**src/rtl/img_stream_ctrl.sv**
```systemverilog
// Frame sequencer: streams a stored RGB frame as R,G,B bytes with VSYNC/HSYNC/EN framing.
// Optional feature macro FRAME_LOOP_EN adds a `loop` input for back-to-back frames.
module img_stream_ctrl #(
    parameter int IMG_W   = 640,
    parameter int IMG_H   = 480,
    parameter int VS_CYC  = 8,
    parameter int VBP_CYC = 8,
    parameter int HB_CYC  = 4,
    parameter int ADDR_W  = 20
) (
    input  logic              clk_sys,
    input  logic              reset_sys,
    input  logic              start,
`ifdef FRAME_LOOP_EN
    input  logic              loop,
`endif
    output logic              busy,
    output logic              done,
    output logic              rd_en,
    output logic [ADDR_W-1:0] rd_addr,
    input  logic [7:0]        rd_data,
    output logic              OutVSYNC,
    output logic              OutHSYNC,
    output logic              OutEN,
    output logic [7:0]        OutData
);

    localparam int LINE_LEN = 3 * IMG_W;
    localparam int MAX_AB   = (VS_CYC > VBP_CYC) ? VS_CYC : VBP_CYC;
    localparam int MAX_CD   = (LINE_LEN > HB_CYC) ? LINE_LEN : HB_CYC;
    localparam int MAX_CYC  = (MAX_AB > MAX_CD) ? MAX_AB : MAX_CD;
    localparam int CNT_W    = $clog2(MAX_CYC + 1);
    localparam int LINE_W   = $clog2(IMG_H + 1);

    typedef enum logic [2:0] {
        IDLE,
        VS,
        VBP,
        LINE,
        HBL,
        DONE
    } ctrlStateT;

    ctrlStateT         stateReg;
    ctrlStateT         stateNext;
    logic [CNT_W-1:0]  phaseCntReg;
    logic [LINE_W-1:0] lineCntReg;
    logic [ADDR_W-1:0] rdAddrReg;
    logic              phaseEnd;
    logic              lastLine;
    logic              lastByte;
    logic              enterVs;
    logic              loopReq;

    // Two-stage framing pipeline matches the one-cycle memory read plus the OutData register.
    logic [1:0]        vsPipeReg;
    logic [1:0]        lnPipeReg;
    logic [1:0]        lastPipeReg;
    logic              doneReg;
    logic [7:0]        dataReg;

`ifdef FRAME_LOOP_EN
    assign loopReq = loop;
`else
    assign loopReq = 1'b0;
`endif

    assign lastLine = (lineCntReg == LINE_W'(IMG_H - 1));
    assign lastByte = (stateReg == LINE) && phaseEnd && lastLine;
    assign enterVs  = (stateNext == VS) && (stateReg != VS);

    always_ff @(posedge clk_sys or negedge reset_sys) begin
        if (!reset_sys) begin
            stateReg <= IDLE;
        end else begin
            stateReg <= stateNext;
        end
    end

    always_comb begin
        stateNext = stateReg;
        phaseEnd  = 1'b0;
        case (stateReg)
            IDLE: begin
                if (start) begin
                    stateNext = VS;
                end
            end
            VS: begin
                phaseEnd = (phaseCntReg == CNT_W'(VS_CYC - 1));
                if (phaseEnd) begin
                    stateNext = VBP;
                end
            end
            VBP: begin
                phaseEnd = (phaseCntReg == CNT_W'(VBP_CYC - 1));
                if (phaseEnd) begin
                    stateNext = LINE;
                end
            end
            LINE: begin
                phaseEnd = (phaseCntReg == CNT_W'(LINE_LEN - 1));
                if (phaseEnd) begin
                    stateNext = HBL;
                end
            end
            HBL: begin
                phaseEnd = (phaseCntReg == CNT_W'(HB_CYC - 1));
                if (phaseEnd) begin
                    if (!lastLine) begin
                        stateNext = LINE;
                    end else if (loopReq) begin
                        stateNext = VS;
                    end else begin
                        stateNext = DONE;
                    end
                end
            end
            DONE: begin
                phaseEnd  = 1'b1;
                stateNext = IDLE;
            end
            default: begin
                stateNext = IDLE;
            end
        endcase
    end

    // Phase counter restarts on every state change; all transitions out of a busy state happen at phaseEnd.
    always_ff @(posedge clk_sys or negedge reset_sys) begin
        if (!reset_sys) begin
            phaseCntReg <= '0;
            lineCntReg  <= '0;
            rdAddrReg   <= '0;
        end else begin
            if (stateReg == IDLE || phaseEnd) begin
                phaseCntReg <= '0;
            end else begin
                phaseCntReg <= phaseCntReg + CNT_W'(1);
            end

            if (stateReg == VS) begin
                lineCntReg <= '0;
            end else if (stateReg == HBL && phaseEnd) begin
                lineCntReg <= lineCntReg + LINE_W'(1);
            end

            if (enterVs) begin
                rdAddrReg <= '0;
            end else if (stateReg == LINE) begin
                rdAddrReg <= rdAddrReg + ADDR_W'(1);
            end
        end
    end

    // done trails the final read by three cycles: memory latency, OutData register, then one cycle after.
    always_ff @(posedge clk_sys or negedge reset_sys) begin
        if (!reset_sys) begin
            vsPipeReg   <= '0;
            lnPipeReg   <= '0;
            lastPipeReg <= '0;
            doneReg     <= 1'b0;
            dataReg     <= '0;
        end else begin
            vsPipeReg   <= {vsPipeReg[0], (stateReg == VS)};
            lnPipeReg   <= {lnPipeReg[0], (stateReg == LINE)};
            lastPipeReg <= {lastPipeReg[0], lastByte};
            doneReg     <= lastPipeReg[1];
            if (lnPipeReg[0]) begin
                dataReg <= rd_data;
            end
        end
    end

    assign busy     = (stateReg != IDLE);
    assign rd_en    = (stateReg == LINE);
    assign rd_addr  = rdAddrReg;
    assign done     = doneReg;
    assign OutVSYNC = vsPipeReg[1];
    assign OutHSYNC = lnPipeReg[1];
    assign OutEN    = lnPipeReg[1];
    assign OutData  = dataReg;

endmodule
```
**config.mk**
```make
export PLATFORM = ihp-sg13g2
export DESIGN_NAME = img_stream_ctrl
export DESIGN_NICKNAME = d
export VERILOG_FILES = /design/src/rtl/img_stream_ctrl.sv
export SDC_FILE = /design/constraint.sdc
export NUM_CORES = 1
export LEC_CHECK = 0
export BUFFER_PORTS_ARGS = -buffer_cell sg13g2_buf_2
export CORE_ASPECT_RATIO = 1.4
export CORE_UTILIZATION = 40
export DETAILED_ROUTE_END_ITERATION = 7
export PLACE_DENSITY = 0.73
export SLEW_MARGIN = 10
export SYNTH_ARGS = -nofsm -noshare
export SYNTH_HDL_FRONTEND = slang
export SYNTH_SLANG_ARGS = --single-unit
```
**constraint.sdc**
```tcl
create_clock -name clk_sys -period 1.1 [get_ports clk_sys]
set_clock_uncertainty 0.1 [all_clocks]
set_input_delay 0.055 -clock clk_sys [delete_from_list [all_inputs] [get_ports clk_sys]]
set_output_delay 0.055 -clock clk_sys [all_outputs]
set_load 0.005 [all_outputs]
```
* Yosys cells after proc, flatten, opt, wreduce, memory -nomap -nowiden
Cells that the tools add are included.
Widths: inputs -> output; s select.
** Word-level totals
- Bits in registers :: 58
- Logic and storage cells :: 46
** Cells by class
- Equal/unequal tests :: 11
- Reduce and logical (&&, ||, !) cells :: 10
- Add/subtract/negate cells :: 3
- Mux-type cells :: 13
** Operator list (count)
- $mux 20 :: 2
- $add 20x1->20 const B :: 1
- $mux 3 :: 6
- $mux 9 :: 2
- $pmux 3 s5 :: 1
- $add 11x1->11 const B :: 1
- $eq 11x11->1 const B :: 1
- $eq 11x2->1 const B :: 1
- $eq 11x3->1 const B :: 1
- $mux 11 :: 1
- $add 9x1->9 const B :: 1
- $eq 9x9->1 const B :: 1
- $eq 3x1->1 const B :: 2
- $eq 3x2->1 const B :: 2
- $eq 3x3->1 const B :: 2
- $logic_and 1x1->1 :: 4
- $pmux 1 s4 :: 1
- $reduce_bool 2->1 :: 2
- $logic_not 3->1 :: 1
- $ne 3x1->1 const B :: 1
- $reduce_bool 3->1 :: 1
- $reduce_or 2->1 :: 1
- $logic_or 1x1->1 :: 1

* Depth between registers and ports, before layout
Gate-level depths: netlist of the first run.
- Word-level depth :: 7
- Gate-level depth with buffers :: 7
- Mapped depth without buffers :: 5

* Worst setup path before layout of the first run
OpenSTA, ideal clock, no wires.
- Path type :: register -> register
- From :: reg phaseCntReg[4]
- To :: reg lineCntReg[4]
- Stages on the path, launching flop included :: 6
- Data required time :: 878 ps
- Setup slack :: -99 ps
- Arrival time :: 978 ps
- Cells stage by stage :: dfrbpq_1 nor4_2 nand4_1 buf_4 nor3_1 mux2_1
** Between the ends
- Word-level cells in the longest chain between the ends :: 4
- Elaborated cells between the ends (all ways) :: 6
- Classes of those cells :: eq/ne: 3; mux: 1; reduce/logical: 2
** RTL lines
- start: declaration :: RTL line 46 : logic [CNT_W-1:0] phaseCntReg;
- start signal: assignment :: RTL line 139 : phaseCntReg <= phaseCntReg + CNT_W'(1);
- $eq 11x3->1 (tied with other cells) :: RTL line 90, 96
- $pmux 1 s4 (*) :: RTL line 83 : case (stateReg)
- $logic_and 1x1->1 (*) :: RTL line 144 : end else if (stateReg == HBL && phaseEnd) begin
- $reduce_bool 2->1 (no source line) (*)
- end signal: assignment :: RTL line 145 : lineCntReg <= lineCntReg + LINE_W'(1);
- end: declaration :: RTL line 47 : logic [LINE_W-1:0] lineCntReg;
Mark *: on every way between the ends. The rest lies on a longest branch, timed or not.
A chain may end at the register's enable or synchronous reset.

* Final worst setup path of the first run
- From :: reg stateReg[0]
- To :: reg rdAddrReg[8] (netlist: rd_addr[8])
** Between the ends
- Word-level cells in the longest chain between the ends :: 5
- Elaborated cells between the ends (all ways) :: 16
- Classes of those cells :: eq/ne: 6; mux: 7; reduce/logical: 3
** RTL lines
- start: declaration :: RTL line 44 : ctrlStateT stateReg;
- start signal: assignment :: RTL line 76 : stateReg <= stateNext;
- $eq 3x3->1 (tied with other cells) :: RTL line 83
- $pmux 3 s5 :: RTL line 83
- $eq 3x1->1 :: RTL line 70 : assign enterVs = (stateNext == VS) && (stateReg != VS);
- $logic_and 1x1->1 :: RTL line 70
- $mux 20 / $reduce_bool 2->1 (equally long branches)
- end signal: assignment :: RTL line 151 : rdAddrReg <= rdAddrReg + ADDR_W'(1);
- end: declaration :: RTL line 48 : logic [ADDR_W-1:0] rdAddrReg;
Several ways; a longest one is shown, not always the timed one.

==> results of run 1 <==
## worst register-to-register path: cells and delay by family (launching register included)
family / cells / stage delay (ns)
simple gates: 2 / 0.39
flops: 1 / 0.19
buf+inv: 3 / 0.28
compound gates: 2 / 0.15
## kinds of logic after synthesis
kind of cell,Yosys count,share of synthesized area
flip-flops,58,0.536
XOR/XNOR,17,0.0466
AND/OR/NAND/NOR,136,0.249
buffers and inverters,31,0.0472
multiplexers,22,0.0753
AO/OA/AOI/OAI,25,0.0462
## report_power, final
part           switching (uW)  internal (uW)
Clock                     645           1200
Combinational             709            805
Sequential                111           3350
## sequential cells by signal (all words and copies together), names as in the netlist
name,flops
rd_addr,20
phaseCntReg,11
lineCntReg,9
OutData,8
stateReg,3
lastPipeReg,2
lnPipeReg,2
vsPipeReg,2
done,1
## per-stage QoR
step           TNS [ns]  utilization  std cells  worst slack [ns]  instance area [sq um]
2_1_floorplan    -0.686            -        289           -0.0717                   5360
3_3_place_gp      -1.51        0.508        432           -0.0647                   6520
3_5_place_dp      -2.55        0.508        432            -0.108                   6520
4_1_cts           -2.16        0.577        491            -0.114                   7400
5_1_grt           -5.06        0.590        497            -0.185                   7570
6_report          -2.75        0.590        497            -0.131                   7570
## timing repair
item                                    CTS  global route
hold buffers                             10             0
resized for setup                        23            29
endpoints found under the setup margin   44            46
pin swaps                                19            24
setup buffers                            18             7
endpoints found under the hold margin    20             0
## metal layers
metal | track usage | up-vias
Metal5 | 0 | -
Metal3 | 0.0880 | 79
Metal1 | - | 1446
Metal4 | 0.00126 | 4
Metal2 | 0.189 | 1215
## path summary, 6_finish.rpt
kind | startpoint | end | slack [ns] | cells after the start
worst max-delay path | stateReg[0] | rd_addr[8] | -0.13 | 7
worst min-delay path | vsPipeReg[0] | vsPipeReg[1] | 0.09 | 0
worst max register to register | stateReg[0] | rd_addr[8] | -0.13 | 7
worst min register to register | vsPipeReg[0] | vsPipeReg[1] | 0.09 | 0
max in group asynchronous | reset_sys | lineCntReg[7] | 0.33 | 4
min in group asynchronous | reset_sys | lineCntReg[5] | 0.25 | 2
## layout make-up
cell class | instances | area, sq um | share of cell area
inverters | 18 | 99.8 | 0.0132
clock inverters | 6 | 32.7 | 0.00431
flip-flops and latches | 58 | 2870 | 0.379
clock buffers | 26 | 457 | 0.0604
multi-input cells | 200 | 2390 | 0.315
repair buffers | 189 | 1730 | 0.228
## cell usage after synthesis
cell	instances
xor2_1	8
buf_4	5
nand3b_1	2
dfrbpq_1	58
a21oi_1	11
nor4_1	4
nor4_2	5
buf_2	3
buf_8	1
or4_1	5
a221oi_1	1
nor2b_1	7
nand4_1	10
or3_1	9
o21ai_1	9
and4_1	2
or2_1	2
a21o_1	3
nor2_1	33
mux2_1	22
and2_1	14
nor3_1	16
inv_1	18
nand2_1	15
nand3_1	9
xnor2_1	9
and3_1	1
a22oi_1	1
buf_1	4
nand2b_1	2
==> results.yml, run 1 <==
status:
  status: "finished with violations"
  violations: "max-fanout violations, negative setup slack"
global_route:
  grt_pass1_vias: 2734
  gr-total-overflow: 0
  gr-usage-all-layers: 0.0662
  grt_max_degree: 17
  grt_pass1_wl_um: 17000
  antenna_found_initial: 0
routing:
  top_layer_used: "Metal5"
  vias: 2744
  wl_metal3_um: 3800
  wl_metal4_um: 394
  drc: 0
  wl_per_cell_um: 21.1
  wl_metal2_um: 6240
  drt-initial-drc-count: 116
  wl_um: 10500
  dr.pass1.iters: 4
  routed_via_density: 5.52
  ant_nets: 0
setup_path:
  cp_slowest_stage_delay_ns: 0.27
  crit_buf_inv: 3
  critPathLaunchType: "flop"
  arrival_ns: 1.34
  cp_slowest_cell: "or4_1"
  crit_required_ns: 1.20
  crit_type: "reg -> reg"
  crit_path_cell_trace: "nand3b_1, buf_1, or4_1, buf_2, buf_1, o21ai_1, a21oi_1"
  crit_family: "simple AND/OR/NAND/NOR gates"
  crit_fanout: 7
  cpMostUsedCell: "buf_1"
  critPathCaptureType: "flop"
cts:
  numCtsBuffers: 17
  cts.sinks: 58
  cts-htree-levels: 4
  clockBufferDepth: 2
  clkTransAtPathRegs_ns: 0.03
  cts_root_buf: "buf_4"
  clk_latency_ns: 0.33
  cts_tree: "built"
synthesis:
  ys_types: 30
  netlist_instances: 289
  syn_nets: 300
  syn_area_sq_um: 5300
  yosys_warnings: 1
  netlist.area_leader.share: 0.536
  yosysSeqAreaShare: 0.536
  synth_seq_cells: 58
  avgSynthCellArea_sq_um: 18.3
  synthTopCellsByArea: "dfrbpq_1, mux2_1, nor2_1"
  synth_top_cell_by_area: "dfrbpq_1"
timing:
  finalHoldViolations: 0
  setup_ws_ns: -0.131
  max_slew_margin: 0.909
  fin_crit_sh: 1.12
  fmax_mhz: 812
  setup_viol: 37
  drv_fanout: 1
  final_max_slew_viol_count: 0
  whs_ns: 0.0944
  worstMarginPinSlew_ns: 0.229
  period_minus_slack_ns: 1.23
  rsz0062_at_grt: "yes"
final_layout:
  num_antenna_cells: 0
  final_cell_mix: "buf_1, buf_2, dfrbpq_1"
  final_common_cell: "buf_1"
  nFillCells: 660
  drive_gt1_frac: 0.300
  syn_to_final_growth_pct: 42.9
  layout.nets: 495
place:
  port_buffers: 44
  gp_congestion: 0.444
  dp_hpwl_um: 7600
flow_run:
  maxCapViolCount: 0
floorplan:
  num_io_pins: 45
  coreArea_sq_um: 12800
  die_w_um: 132
  initial_core_util: 0.413
  rows: 35
  n_tap_cell: 0
  die_h_um: 171
  die_area_sq_um: 22600
pwr:
  peakVddDrop_mv: 11.3
  finalPower_uw: 6820
  p_leak_uw: 0.381
  p_per_area_nw_per_um2: 900
hold_path:
  min_path_type: "reg -> reg"
No activity file was read; power rests on OpenSTA's default activity.
==> run 2: changes to the inputs <==
--- a/config.mk
+++ b/config.mk
@@ -12,2 +12,4 @@
 export PLACE_DENSITY = 0.73
+export RECOVER_POWER = 100
+export REMOVE_ABC_BUFFERS = 1
 export SLEW_MARGIN = 10
==> constraint.sdc (replaced) <==
create_clock -name clk_sys -period 1.1 [get_ports clk_sys]
set_clock_uncertainty 0.1 [all_clocks]
set_input_delay 0.33 -clock clk_sys [delete_from_list [all_inputs] [get_ports clk_sys]]
set_output_delay 0.33 -clock clk_sys [all_outputs]
set_load 0.005 [all_outputs]
==> results.yml, run 2 (synthesized netlist as in run 1, its figures left out) <==
status:
  status: "finished with violations"
  violations: "max-fanout violations, negative setup slack"
routing:
  drt-initial-drc-count: 144
  routed_via_density: 5.87
  drc: 0
  dr.pass1.iters: 4
  ant_nets: 0
  vias: 2910
  wl_per_cell_um: 25.2
  wl_um: 12500
setup_path:
  critPathCaptureType: "output pin"
  r2r-end: "phaseCntReg[2]"
  crit_buf_inv: 4
  r2r_cells: 10
  crit_start: "stateReg[1]"
  cp_slowest_cell: "dfrbpq_2"
  critPathLaunchType: "flop"
  crit_path_cell_trace: "buf_8, buf_8, nor3_2, inv_1, buf_2"
  cpMostUsedCell: "buf_8"
  crit_fanout: 2
  crit_family: "buffers and inverters"
  timing.rr.start: "stateReg[1]"
  cp_slowest_stage_delay_ns: 0.19
  arrival_ns: 0.88
  crit_type: "reg -> out"
  crit_required_ns: 0.67
  r2r_slack_ns: -0.20
place:
  gp_congestion: 0.453
  port_buffers: 44
  dp_cells: 420
  dp_hpwl_um: 7460
global_route:
  gr-usage-all-layers: 0.0735
  gr-total-overflow: 0
  antenna_found_initial: 0
  grt_pass1_vias: 2815
  grt_pass1_wl_um: 18300
  grt_max_degree: 17
pwr:
  seq_power_share: 0.498
  swShare: 0.225
  pwr-share-comb: 0.251
  peakVddDrop_mv: 11.0
  switchingPower_uw: 1570
  p_leak_uw: 0.386
  p_per_area_nw_per_um2: 905
  clkPwrFrac: 0.250
  internal_power_uw: 5400
timing:
  rsz0062_at_grt: "yes"
  fin_crit_sh: 1.19
  fmax_mhz: 761
  setup_viol: 41
  period_minus_slack_ns: 1.31
  setup_tns_ns: -4.23
  worstMarginPinSlew_ns: 0.230
  finalHoldViolations: 0
  drv_fanout: 1
  whs_ns: 0.0911
  max_slew_margin: 0.908
  final_max_slew_viol_count: 0
  setup_ws_ns: -0.214
final_layout:
  drive_gt1_frac: 0.339
  num_antenna_cells: 0
  nFillCells: 621
  final_common_cell: "buf_1"
  fin_cells: 496
  largest_reg_flops: 20
  final_cell_mix: "buf_1, buf_2, dfrbpq_1"
  layout.nets: 503
  syn_to_final_growth_pct: 45.2
  final_core_util: 0.600
cts:
  cts-htree-levels: 4
  numCtsBuffers: 17
  cts.sinks: 58
  ctsHoldBuffers: 0
  cts_tree: "built"
  clkTransAtPathRegs_ns: 0.03
  cts_root_buf: "buf_4"
  clockBufferDepth: 2
  clk_latency_ns: 0.33
floorplan:
  die_w_um: 132
  die_h_um: 171
  rows: 35
  n_tap_cell: 0
  initial_core_util: 0.413
  num_io_pins: 45
  coreArea_sq_um: 12800
  die_area_sq_um: 22600
hold_path:
  hp-start: "rd_data[5]"
  worstHoldPathCells: 2
  min_path_type: "in -> reg"
  hold_end: "OutData[5]"
flow_run:
  maxCapViolCount: 0
run 2: area by class of cell:
type,count,area (sq um),share of cell area
clock buffer,17,392,0.0509
timing repair buffer,197,1910,0.248
sequential,58,2880,0.374
inverter,18,105,0.0137
multi-input combinational,200,2380,0.309
clock inverter,6,32.7,0.00424
run 2: repair_timing:
action	in CTS	in global routing
pin swaps	35	24
gates resized for setup	73	42
gates cloned	0	0
setup buffers	44	18
setup endpoints to repair	59	63
run 2: per-stage QoR:
step / cell area, sq um / setup slack [ns] / power (uW)
global placement: 6400 / -0.0887 / 4770
floorplan: 5150 / -0.356 / 4090
CTS: 7500 / -0.245 / 6900
detailed placement: 6400 / -0.115 / 4800
global route: 7700 / -0.278 / 7250
finish: 7700 / -0.214 / 6970
run 2: worst max-delay path by stage:
stage,end,slack (ns),cells past startpoint
global placement,lineCntReg[1],-0.09,7
finish,busy,-0.21,5
detailed placement,rd_addr[18],-0.12,6
global route,busy,-0.28,5
floorplan,lineCntReg[7],-0.36,4
CTS,busy,-0.24,5
run 2: worst reg2reg max path: cells and delay by family, from the launching register on:
family	cells	stage delay, ns
and+or+nand+nor	2	0.14
DFF	1	0.19
AOI/OAI and AO/OA	2	0.27
buffers and inverters	6	0.48
run 2: power groups by stage:
stage                     logic, uW  clock network, uW  registers (uW)
final                          1750               1750            3470
after global routing           1900               1870            3490
after CTS                      1650               1780            3470
after detailed placement       1330                  0            3470
after global placement         1300                  0            3460
after floorplan                 574                  0            3510
run 2: routing by layer:
| layer | wire, um | track usage | vias to the layer above |
|---|---|---|---|
| Metal5 | 56 | 0 | - |
| Metal4 | 892 | 0.00484 | 6 |
| Metal3 | 4270 | 0.0948 | 128 |
| Metal2 | 7300 | 0.211 | 1316 |
| Metal1 | - | - | 1460 |
==> run 3: changes to the inputs <==
CAP_MARGIN = 15   (was unset)
CORE_UTILIZATION = 50   (was 40)
PLACE_DENSITY = 0.86   (was 0.73)
==> results.yml, run 3 (synthesized netlist as in run 1, its figures left out) <==
place:
  dp_hpwl_um: 8030
  port_buffers: 44
  gp_congestion: 0.442
  place_ws_ns: -0.165
hold_path:
  worstHoldPathCells: 0
  min_path_type: "reg -> reg"
  hold_end: "lastPipeReg[1]"
  hp-start: "lastPipeReg[0]"
final_layout:
  layout.nets: 514
  final_core_util: 0.805
  largest_reg_flops: 20
  drive_gt1_frac: 0.406
  nFillCells: 297
  syn_to_final_growth_pct: 53.8
  final_common_cell: "buf_1"
  final_cell_mix: "buf_1, buf_2, buf_8"
  num_antenna_cells: 0
floorplan:
  num_io_pins: 45
  rows: 31
  n_tap_cell: 0
  die_w_um: 122
  die_area_sq_um: 19100
  die_h_um: 157
  coreArea_sq_um: 10100
  initial_core_util: 0.523
setup_path:
  r2r-end: "rd_addr[7]"
  crit_type: "reg -> reg"
  crit_required_ns: 1.20
  timing.rr.start: "stateReg[0]"
  cp_slowest_stage_delay_ns: 0.32
  crit_fanout: 7
  arrival_ns: 1.72
  critPathLaunchType: "flop"
  r2r_slack_ns: -0.51
  critPathCaptureType: "flop"
  crit_path_cell_trace: "buf_2, nand3b_1, buf_2, or4_1, buf_2, o21ai_1, a21oi_1"
  cpMostUsedCell: "buf_2"
  r2r_cells: 7
  cp_slowest_cell: "or4_1"
timing:
  max_slew_margin: 0.889
  finalHoldViolations: 0
  setup_ws_ns: -0.512
  fmax_mhz: 620
  period_minus_slack_ns: 1.61
  rsz0062_at_grt: "yes"
  drv_fanout: 1
  final_max_slew_viol_count: 0
  setup_viol: 63
  fin_crit_sh: 1.47
  worstMarginPinSlew_ns: 0.278
pwr:
  peakVddDrop_mv: 4.68
  p_leak_uw: 0.218
  p_per_area_nw_per_um2: 963
routing:
  routed_via_density: 7.61
  drt-initial-drc-count: 512
  drc: 0
  wl_um: 22800
  wl_per_cell_um: 45.0
  dr.pass1.iters: 5
  ant_nets: 0
  vias: 3858
global_route:
  antenna_found_initial: 0
  grt_pass1_vias: 3386
  gr-total-overflow: 0
  gr-usage-all-layers: 0.140
  grt_pass1_wl_um: 27800
  grt_max_degree: 17
cts:
  clkTransAtPathRegs_ns: 0.04
  cts-htree-levels: 4
  clockBufferDepth: 2
  clk_latency_ns: 0.34
  cts_tree: "built"
  cts.sinks: 58
  cts_root_buf: "buf_4"
  ctsHoldBuffers: 0
  numCtsBuffers: 17
flow_run:
  maxCapViolCount: 0
status:
  violations: "max-fanout violations, negative setup slack"
  status: "finished with violations"
run 3: how the worst max path moves through the flow:
stage                    from               to  slack, ns  cells past startpoint
6_report          stateReg[0]       rd_addr[7]      -0.51                      7
5_1_grt           stateReg[2]       rd_addr[6]      -0.52                      8
4_1_cts           stateReg[0]             busy      -0.27                      5
3_5_place_dp      stateReg[2]  phaseCntReg[10]      -0.16                      6
3_3_place_gp      stateReg[1]    lineCntReg[7]      -0.12                      6
2_1_floorplan  phaseCntReg[4]    lineCntReg[7]      -0.36                      4
run 3: worst max-delay path, delay by kind of cell, from the launching register on:
kind	cells	cell delay, ns
AOI/OAI and AO/OA	2	0.29
buffers and inverters	3	0.38
DFF	1	0.21
and+or+nand+nor	2	0.49
run 3: what timing repair did:
action / in CTS / in global routing
setup buffers: 37 / 38
gates resized for setup: 96 / 75
pin swaps: 28 / 31
endpoints found under the setup margin: 65 / 70
run 3: cell type report:
cell class	count	area, sq um	share of cell area
multi-input combinational	200	2440	0.299
sequential	58	2890	0.355
clock buffer	17	392	0.0481
timing repair buffer	208	2280	0.280
inverter	18	111	0.0136
clock inverter	6	32.7	0.00401
run 3: through the flow:
step                total power, uW  cells  setup TNS, ns  hold slack (ns)  instance area (sq um)
floorplan                      4090    276          -6.48           0.0836                   5150
global placement               4790    421          -1.77           0.0846                   6380
detailed placement             4870    421          -2.94           0.0923                   6380
CTS                            7200    481          -6.54           0.0699                   7640
global route                   7990    507         -16.05           0.0724                   8150
finish                         7850    507         -14.52           0.0869                   8150
run 3: report_power, final:
group	switching, uW	internal (uW)
registers	221	3360
logic	1200	1120
clock network	840	1110
run 3: routing by layer:
| metal | up-vias | wire [um] | GRT usage |
|---|---|---|---|
| Metal5 | - | 58 | 0.000584 |
| Metal2 | 1823 | 9740 | 0.363 |
| Metal3 | 542 | 7650 | 0.161 |
| Metal1 | 1478 | - | - |
| Metal4 | 15 | 5360 | 0.0627 |
